<file path="config.mk">
export PLATFORM = ihp-sg13g2
export DESIGN_NAME = adc_sample_fifo
export DESIGN_NICKNAME = d
export VERILOG_FILES = /design/src/rtl/adc_pkg.sv /design/src/rtl/sync_fifo.sv /design/src/rtl/adc_sample_fifo.sv
export SDC_FILE = /design/constraint.sdc
export NUM_CORES = 1
export LEC_CHECK = 0
export BUFFER_PORTS_ARGS = -buffer_cell sg13g2_buf_2
export CAP_MARGIN = 20
export CORE_AREA = 18 18 195 198
export CTS_BUF_LIST = sg13g2_buf_2
export DETAILED_ROUTE_END_ITERATION = 7
export DIE_AREA = 0 0 213 216
export PLACE_DENSITY = 0.64
export SLEW_MARGIN = 30
export SYNTH_ARGS = -nofsm -noshare
export SYNTH_HDL_FRONTEND = slang
export SYNTH_SLANG_ARGS = --single-unit
</file>
<file path="constraint.sdc">
create_clock -name Clk -period 1.55 [get_ports Clk]
set_input_delay 0.0775 -clock Clk [delete_from_list [all_inputs] [get_ports Clk]]
set_output_delay 0.0775 -clock Clk [all_outputs]
set_load 0.005 [all_outputs]
</file>
<file path="src/rtl/adc_pkg.sv">
// adc_pkg: shared ADC sample width, default FIFO depth and sample type
package adc_pkg;
  localparam int ADC_DATA_W     = 8;
  localparam int ADC_FIFO_DEPTH = 16;
  typedef logic [ADC_DATA_W-1:0] sample_t;
endpackage

</file>
<file path="src/rtl/sync_fifo.sv">
// sync_fifo: generic show-ahead FIFO with push/pop/clear, level, full and empty
module sync_fifo #(
  parameter int DATA_W = 8,
  parameter int DEPTH  = 16,
  parameter int ADDR_W = $clog2(DEPTH)
) (
  input  logic              Clk,
  input  logic              Rst,
  input  logic              Clear,
  input  logic              Push,
  input  logic              Pop,
  input  logic [DATA_W-1:0] WrData,
  output logic [DATA_W-1:0] RdData,
  output logic [ADDR_W:0]   Level,
  output logic              Full,
  output logic              Empty
);
  logic [DATA_W-1:0] mem [DEPTH];
  logic [ADDR_W-1:0] wr_ptr, rd_ptr;
  logic [ADDR_W:0]   level;
  logic              pop_ok, push_ok;
  assign Empty   = level == '0;
  assign Full    = level == (ADDR_W+1)'(DEPTH);
  assign pop_ok  = Pop && !Empty;
  // a pop in the same cycle frees the slot a push into a full FIFO needs
  assign push_ok = Push && (!Full || pop_ok);
  assign RdData  = mem[rd_ptr];
  assign Level   = level;
  always_ff @(posedge Clk) begin
    if (!Rst || Clear) begin
      wr_ptr <= '0;
      rd_ptr <= '0;
      level  <= '0;
    end else begin
      if (push_ok) wr_ptr <= wr_ptr + 1'b1;
      if (pop_ok) rd_ptr <= rd_ptr + 1'b1;
      level <= level + (ADDR_W+1)'(push_ok) - (ADDR_W+1)'(pop_ok);
    end
  end
  always_ff @(posedge Clk)
    if (Rst && !Clear && push_ok) mem[wr_ptr] <= WrData;
endmodule

</file>
<file path="src/rtl/adc_sample_fifo.sv">
// adc_sample_fifo: captures ADC results on RD rising edge into a show-ahead FIFO,
// flagging and counting captures dropped while full
module adc_sample_fifo
  import adc_pkg::*;
#(
  parameter int DATA_W = ADC_DATA_W,
  parameter int DEPTH  = ADC_FIFO_DEPTH,
  parameter int ADDR_W = $clog2(DEPTH),
  parameter int DROP_W = 8
) (
  input  logic              Clk,
  input  logic              Rst,
  input  logic              CS,
  input  logic              RD,
  input  logic [DATA_W-1:0] D,
  input  logic              Clear,
  output logic [DATA_W-1:0] SampleData,
  output logic              SampleValid,
  input  logic              SampleReady,
  output logic [ADDR_W:0]   Level,
  output logic              Full,
  output logic              Overflow,
  output logic [DROP_W-1:0] DropCount
);
  logic [DATA_W-1:0] d_q;
  logic              rd_q, cap, pop, drop, empty;
  // d_q still holds the bus value from the last cycle RD was low
  assign cap         = !rd_q && RD && !CS;
  assign pop         = SampleValid && SampleReady;
  assign drop        = cap && Full && !pop;
  assign SampleValid = !empty;
  always_ff @(posedge Clk) begin
    if (!Rst) begin
      d_q       <= '0;
      rd_q      <= 1'b1;
      Overflow  <= 1'b0;
      DropCount <= '0;
    end else begin
      d_q  <= D;
      rd_q <= RD;
      if (Clear) begin
        Overflow  <= 1'b0;
        DropCount <= '0;
      end else if (drop) begin
        Overflow <= 1'b1;
        if (!(&DropCount)) DropCount <= DropCount + 1'b1;
      end
    end
  end
  sync_fifo #(.DATA_W(DATA_W), .DEPTH(DEPTH), .ADDR_W(ADDR_W)) u_fifo (
    .Clk    (Clk),
    .Rst    (Rst),
    .Clear  (Clear),
    .Push   (cap),
    .Pop    (SampleReady),
    .WrData (d_q),
    .RdData (SampleData),
    .Level  (Level),
    .Full   (Full),
    .Empty  (empty)
  );
endmodule

</file>
==> results.txt, run 1 <==
----------------------------------------------------
[Run status]
  Outcome ... finished, violations left
  Violated checks ... fanout limit

[Detailed routing]
  Wire length reported by the detailed router ... roughly 24000 um
  Drt initial violations ... around 210
  Antenna Violating Nets Remaining ... 0
  Routed via count ... roughly 4.9k
  Via density ... between 5 and 6
  Residual DRC ... 0
  Drt wl/cell ... between 20 and 30 um
  First drt pass iteration count ... 4

[Die]
  Top-level port count ... 38
  Well Taps ... 0
  DIE HEIGHT ... 216 um
  Die Outline Area ... between 40000 and 50000 sq um
  Area of the placeable core ... approximately 31000 sq um
  DIE WIDTH ... 213 um
  Starting utilization of the core area ... 0.4435
  Standard-cell row count ... 47

[Synthesis]
  Total standard cell area after synthesis ... 13920 sq um
  Instance count of the mapped netlist ... about 570
  Synth unique cells ... 34
  Average instance area after synthesis ... approximately 25 sq um
  Leading post-synthesis cells by cell area ... dfrbpq_1 57%, mux2_1 17%, mux4_1 8.8%, buf_1 1.9%, a22oi_1 1.4%
  Share of the synthesized netlist area taken by xor and xnor gates ... 0.003129
  Synth top area share ... 0.5738
  Count of state elements after synthesis ... 163
  Warning count from the yosys run ... 1
  Proportion of synthesized area in mux cells ... 0.2610
  Dominant combinational cell family by area after synthesis ... multiplexers
  Simple-gate area share of the yosys netlist ... 0.08319
  Post-synthesis compound-gate area fraction ... 0.03281
  Share of synthesized area occupied by flip-flops and latches ... 0.5738
  Cell type contributing the most total cell area after synthesis ... dfrbpq_1

[Placed design]
  Half-perimeter wire length after placement ... between 15000 and 20000 um
  Final Wtd Congestion ... roughly 0.50
  Count of input and output buffers ... 37

[Timing]
  Top achievable clock speed ... 0.6625 GHz
  Fin. Hold Viols ... 0
  Clock period minus final worst setup slack ... around 1.5 ns
  Final count of negative-setup-slack endpoints ... 0
  Max-fanout violation count ... 1
  Slew Limit Fails ... 0
  Final clock period utilization by the worst path ... 0.9739
  Worst max-slew margin expressed relative to the limit ... 0.8083
  Fin Setup TNS ... 0 ns
  Tightest hold margin ... ~0.049 ns
  Clock skew ... ~0.023 ns
  Transition time at the pin with the least slew margin ... about 0.48 ns
  Unrepaired setup endpoints after global routing ... yes

[CTS]
  CTS tree ... built
  Worst skew pair latency ... about 0.45 ns
  Clock root buffer ... buf_2
  Total clock buffers created by CTS ... roughly 50
  Number of sinks driven by the clock tree ... about 160
  Level count of the clock H-tree ... 5
  Bufs on Longest Clock Path ... 3
  Clock-pin slew reported for the worst setup and hold paths after clock tree synthesis ... 0.07 ns

[Cells and area]
  Area taken by multi-input logic gates ... between 5000 and 6000 sq um
  Fraction of layout cells with a size suffix above 1 ... 0.1521
  Register cell area after layout ... approximately 8000 sq um
  Leading cell type in the layout, fill and taps excluded ... tiehi
  FILL cells ... approximately 1.7k
  Antenna diode count ... 0
  Area overhead of the layout relative to synthesis ... 18.02%
  Commonest cells after routing, fill and taps aside ... 163 x tiehi, 161 x dfrbpq_1, 133 x mux2_1, 94 x buf_2, 44 x buf_1
  Number of nets in the finished design ... 861

[Global route]
  Pin count of the biggest net entering global routing ... 17
  Antenna violations before repair ... 0
  Global route total overflow ... 0
  Number of global-route vias before repair ... approximately 5.5k
  Total global routing track utilization ... 0.06903
  Wire length of the first global-routing pass ... ~37000 um

[Power and ir drop]
  Combinational share of power ... 0.031
  Clk pwr share ... 0.214
  Maximum ir drop on the vdd rail ... between 0.004 and 0.005 V
  Sequential share of power ... 0.755
  Sw Share ... 0.1502
  Internal ... 6421 uW
  Net switching power of the design ... roughly 1100 uW
  Total power per unit cell area ... around 460 nW/um^2
  Leakage power summed over all cells ... 1.024 uW

[Worst setup path]
  Sort of element at the start of the critical path ... register
  Kind of critical path ... register to primary output
  Worst EP required ... about 1.5 ns
  Worst setup EP type ... primary output
  Data arrival time of the worst path ... ~1.4 ns
  CP max FO ... 6
  Reg2Reg Setup Slack ... 0.09 ns

[Min path]
  Class of the tightest hold or removal check ... primary input to register

[Run]
  Maximum capacitance violations ... 0

----------------------------------------------------
cells in the mapped netlist:
cell type and count:
a21o_1 1, a21oi_1 13, a221oi_1 4, a22oi_1 18, and2_1 21, and3_1 4
and4_1 5, buf_1 36, buf_16 2, buf_2 19, buf_4 3, dfrbpq_1 163
inv_1 12, mux2_1 133, mux4_1 32, nand2_1 12, nand2b_1 3, nand2b_2 1
nand3_1 18, nand3b_1 2, nand4_1 9, nor2_1 19, nor2b_1 7, nor3_1 8
nor4_1 3, nor4_2 2, o21ai_1 8, or2_1 1, or2_2 1, or3_1 1
or4_1 2, or4_2 1, tiehi 1, xnor2_1 3
final cells by class:
cell class              count  area share
multi-input cells         332      0.3226
repair buffers            126     0.08694
flip-flops and latches    163      0.4864
clock inverters             3   0.0009943
inverters                  12    0.003977
clock buffers              49     0.02707
tie cells                 163     0.07203
metrics by stage:
step / instance area, sq um / cells / util / total power, uW / setup WS [ns]
CTS: 16150 / 836 / 0.5147 / 7586 / -0.04406
global route: 16420 / 848 / 0.5234 / 7805 / -0.1199
floorplan: 15090 / 730 / - / 5947 / 0.1957
finish: 16420 / 848 / 0.5234 / 7557 / 0.04049
detailed placement: 15310 / 764 / 0.4877 / 6019 / -0.04085
global placement: 15310 / 764 / 0.4877 / 6015 / 0.004821
layer usage:
layer   track usage  vias up  wire length (um)
Metal2       0.1682     2245             12720
Metal1            -     2611                 -
Metal4            0        0               455
Metal5            0        -                 0
Metal3       0.1130       73             10340
cells by family (layout without fill, tap and decap cells):
group           count (synthesis)  in the layout
buf+inv                        72            190
xor+xnor                        3              3
mux                           165            165
simple gates                  120            120
compound gates                 44             44
flops                         163            163
other cells                     1            163
sequential cells by signal, indices dropped and copies added, names as in the netlist, named ones only:
| name | flops |
|---|---|
| Overflow | 1 |
| rd_q | 1 |
| d_q | 8 |
| u_fifo.Level | 5 |
| DropCount | 8 |
| u_fifo.rd_ptr | 4 |
| u_fifo.wr_ptr | 4 |
| u_fifo.mem | 128 |
power by group through the flow:
stage               sequential, uW  clock [uW]  combinational [uW]
finish                        5710        1620                 233
global placement              5810           0                 206
CTS                           5700        1650                 228
floorplan                     5800           0                 149
detailed placement            5810           0                 209
global route                  5690        1850                 265
critical path: stages, from the launching register on:
cell,delay [ns]
dfrbpq_2,0.27
buf_8,0.13
mux4_1,0.26
a22oi_1,0.15
nand2_1,0.09
buf_2,0.09
final timing paths:
| path | startpoint | endpoint | cells after the start |
|---|---|---|---|
| worst min register to register | Overflow | Overflow | 2 |
| worst max-delay path | register | SampleData[1] | 5 |
| worst min-delay path | RD | DropCount[0] | 6 |
| worst max register to register | u_fifo.Level[2] | u_fifo.mem[4][0] | 7 |
what timing repair did:
item / 4_1_cts / 5_1_grt
cloned: 0 / 0
setup endpoints to repair: 31 / 87
hold endpoints to repair: 19 / 0
hold buffers: 11 / 0
pin swaps: 5 / 7
setup buffers: 9 / 12
resized for setup: 17 / 15
No activity file was read; power rests on OpenSTA's default activity.
==> run 2, diff against run 1 <==
- CORE_AREA: 18 18 195 198 -> 18 18 196 199
- DIE_AREA: 0 0 213 216 -> 0 0 214 217
- SYNTH_HIERARCHICAL: not set -> 1
==> run 2 against run 1 <==
Net effect:
- the flow still finishes with violations (fanout limit)
- final area shrank 0.53%
- first-iteration DRC count shrank 16%
- count of clock-buffer cells in the layout is the same
- worst setup slack lost 0.015 ns
- via count shrank 2.9%
- wire length shrank 1.7%
- sequential power is essentially flat
- clock power is essentially flat
- utilization shrank 0.56 points
- global-route usage shrank 0.11 points
- critical path type unchanged
- critical endpoint is now SampleData[0]
==> results.txt, run 2 <==
----------------------------------------------------
[Cells and area]
  Max reg flops ... 128
  Area overhead of the layout relative to synthesis ... 16.21%
  Leading cell type in the layout, fill and taps excluded ... tiehi
  Commonest cells after routing, fill and taps aside ... 163 x tiehi, 161 x dfrbpq_1, 128 x mux2_1, 102 x buf_2, 38 x buf_1
  Fraction of layout cells with a size suffix above 1 ... 0.1581
  Antenna diode count ... 0
  Register name with the most flops ... u_fifo/mem
  Number of nets in the finished design ... ~850
  Number of non-filler instances in the completed layout ... 841
  Leading registers by flop count ... u_fifo/mem (128), DropCount (8), d_q (8)

[Placed design]
  Count of input and output buffers ... 37
  Pre-CTS setup slack ... between 0.1 and 0.15 ns
  Dpl cells ... 768
  Final Wtd Congestion ... 0.5140
  Half-perimeter wire length after placement ... about 16000 um

[Detailed routing]
  First drt pass iteration count ... 4
  Wire length reported by the detailed router ... approximately 23000 um
  Residual DRC ... 0
  Antenna Violating Nets Remaining ... 0
  Drt wl/cell ... 27.49 um
  Routed via count ... roughly 4.8k
  Drt initial violations ... approximately 170
  Via density ... around 5.7

[Power and ir drop]
  Clk pwr share ... 0.211
  Net switching power of the design ... between 1000 and 1500 uW
  Combinational share of power ... 0.034
  Sw Share ... 0.1488
  Sequential share of power ... 0.755
  Leakage power summed over all cells ... a little over 1 uW
  Internal ... 6435 uW
  Maximum ir drop on the vdd rail ... between 0.008 and 0.009 V
  Total power per unit cell area ... between 400 and 500 nW/um^2

[Global route]
  Pin count of the biggest net entering global routing ... 17
  Global route total overflow ... 0
  Number of global-route vias before repair ... roughly 5.2k
  Total global routing track utilization ... 0.06795
  Antenna violations before repair ... 0
  Wire length of the first global-routing pass ... ~36000 um

[CTS]
  Clock-pin slew reported for the worst setup and hold paths after clock tree synthesis ... about 0.07 ns
  Bufs on Longest Clock Path ... 3
  Clock root buffer ... buf_2
  Worst skew pair latency ... 0.44 ns
  Level count of the clock H-tree ... 5
  Total clock buffers created by CTS ... 49
  CTS tree ... built
  Number of sinks driven by the clock tree ... 163

[Synthesis]
  Count of state elements after synthesis ... roughly 160
  Share of synthesized area occupied by flip-flops and latches ... 0.5680
  Instance count of the mapped netlist ... between 500 and 600
  Commonest cells post-synth ... 163 x dfrbpq_1, 128 x mux2_1, 33 x buf_1
  Cell type contributing the most total cell area after synthesis ... dfrbpq_1
  Dominant cell by count in the synthesized netlist ... dfrbpq_1
  Leading post-synthesis cells by cell area ... dfrbpq_1 57%, mux2_1 17%, mux4_1 8.7%, buf_8 2.2%, buf_1 1.7%
  Synth unique cells ... 35
  Warning count from the yosys run ... 4
  Synth top area share ... 0.5680
  Average instance area after synthesis ... 24.71 sq um
  Total standard cell area after synthesis ... 14060 sq um
  Predominant post-synthesis flop cell ... dfrbpq_1

[Min path]
  Worst Hold Depth ... 5
  Startpoint of the worst hold path ... SampleReady
  Class of the tightest hold or removal check ... primary input to register
  End of the worst hold path ... u_fifo/rd_ptr[0]

[Timing]
  Transition time at the pin with the least slew margin ... about 0.45 ns
  Max-fanout violation count ... 1
  Clock skew ... between 0.015 and 0.02 ns
  Fin. Hold Viols ... 0
  Slew Limit Fails ... 0
  Worst max-slew margin expressed relative to the limit ... 0.8195
  Clock period minus final worst setup slack ... between 1.5 and 2 ns
  Unrepaired setup endpoints after global routing ... yes
  Slack of the critical path ... between 0.02 and 0.03 ns
  Final clock period utilization by the worst path ... 0.9838
  Top achievable clock speed ... roughly 0.66 GHz
  Final count of negative-setup-slack endpoints ... 0

[Die]
  DIE HEIGHT ... 217 um
  Top-level port count ... 38
  DIE WIDTH ... 214 um
  Standard-cell row count ... 47
  Starting utilization of the core area ... 0.4455
  Die Outline Area ... around 46000 sq um
  Area of the placeable core ... 31550 sq um
  Well Taps ... 0

[Worst setup path]
  Worst path slowest cell ... dfrbpq_2
  Cells along the critical path ... buf_16, buf_16, mux4_1, a22oi_1, nand2_2, buf_2
  Kind of critical path ... register to primary output
  CP max FO ... 8
  R2R Path End ... u_fifo/mem[3][5]
  Reg2Reg Launch Point ... rd_q
  Sort of element at the start of the critical path ... register
  Critical path's largest stage delay ... 0.24 ns
  Most numerous cell on the critical path ... buf_16
  Cells on worst reg2reg path ... 7
  Worst setup EP type ... primary output
  Reg2Reg Setup Slack ... 0.14 ns
  Data arrival time of the worst path ... 1.45 ns
  Worst EP required ... 1.47 ns

[Run status]
  Outcome ... finished, violations left
  Violated checks ... fanout limit

[Run]
  Maximum capacitance violations ... 0

----------------------------------------------------
-- run 2: cell types whose count changed after synthesis, moves of 3 or more --
cell,delta
buf_2,-13
or3_1,+3
buf_1,-3
nand4_1,-3
nor2_1,-3
a221oi_1,-3
buf_8,+13
mux2_2,+8
nand3_1,-10
nand2b_1,+5
and3_1,-3
nand2_1,+13
mux2_1,-5
o21ai_1,+5
-- run 2: area by class of cell --
type | count | area, sq um
flip-flops and latches | 163 | 7989
clock inverters | 3 | 16.33
fillers | 1716 | 15220
clock buffers | 49 | 444.5
inverters | 11 | 59.88
repair buffers | 115 | 1283
tie cells | 163 | 1183
multi-input cells | 337 | 5362
-- run 2: worst max path at each step --
stage | startpoint | endpoint | slack (ns)
2_1_floorplan | u_fifo/Level[2] | DropCount[3] | 0.02
3_3_place_gp | u_fifo/Level[0] | DropCount[3] | 0.16
3_5_place_dp | rd_q | u_fifo/mem[15][1] | 0.10
4_1_cts | register | SampleData[0] | -0.04
5_1_grt | register | SampleData[3] | -0.11
6_report | register | SampleData[0] | 0.03
-- run 2: worst max-delay path: cells and delay by family, from the launching register on --
family / cells / cell delay, ns
mux: 1 / 0.21
buf+inv: 3 / 0.26
flops: 1 / 0.24
simple gates: 1 / 0.11
compound gates: 1 / 0.19
-- run 2: metal layers --
metal   vias up  track usage  routed length [um]
Metal1     2569            -                   -
Metal2     2175       0.1688               12840
Metal3       41       0.1086               10020
Metal4        0            0                 261
Metal5        -            0                   0
-- run 2: logic make-up (layout without fill, tap and decap cells) --
group,Yosys count,after routing,synth area share
muxes,168,168,0.2633
DFF,163,163,0.5680
and+or+nand+nor,119,119,0.07977
buffers and inverters,67,178,0.05111
AOI/OAI and AO/OA,45,45,0.03158
xor gates and xnor gates,5,5,0.005163
other,2,163,0.001033
-- run 2: through the flow --
| stage | instance area [sq um] | utilization | power, uW | hold slack (ns) | setup TNS [ns] |
|---|---|---|---|---|---|
| after floorplan | 15230 | - | 5959 | 0.1688 | 0 |
| after global placement | 15410 | 0.4884 | 6028 | 0.2341 | 0 |
| after detailed placement | 15410 | 0.4884 | 6033 | 0.2339 | 0 |
| after CTS | 16170 | 0.5125 | 7596 | 0.09925 | -0.1523 |
| after global routing | 16340 | 0.5178 | 7818 | 0.08962 | -0.6447 |
| final | 16340 | 0.5178 | 7561 | 0.1262 | 0 |
-- run 2: what timing repair did --
action                                  CTS  global route
endpoints found under the setup margin    8            17
hold endpoints to repair                 17             0
pin swaps                                 1             4
hold buffers                             15             0
resized for setup                        12            13
setup buffers                             1             5
gates cloned                              0             0
-- run 2: power groups by stage --
stage	logic [uW]	registers [uW]	clock network, uW
after floorplan	159	5800	0
after global placement	219	5810	0
after detailed placement	222	5810	0
after CTS	246	5700	1650
after global routing	283	5690	1840
final	253	5710	1600
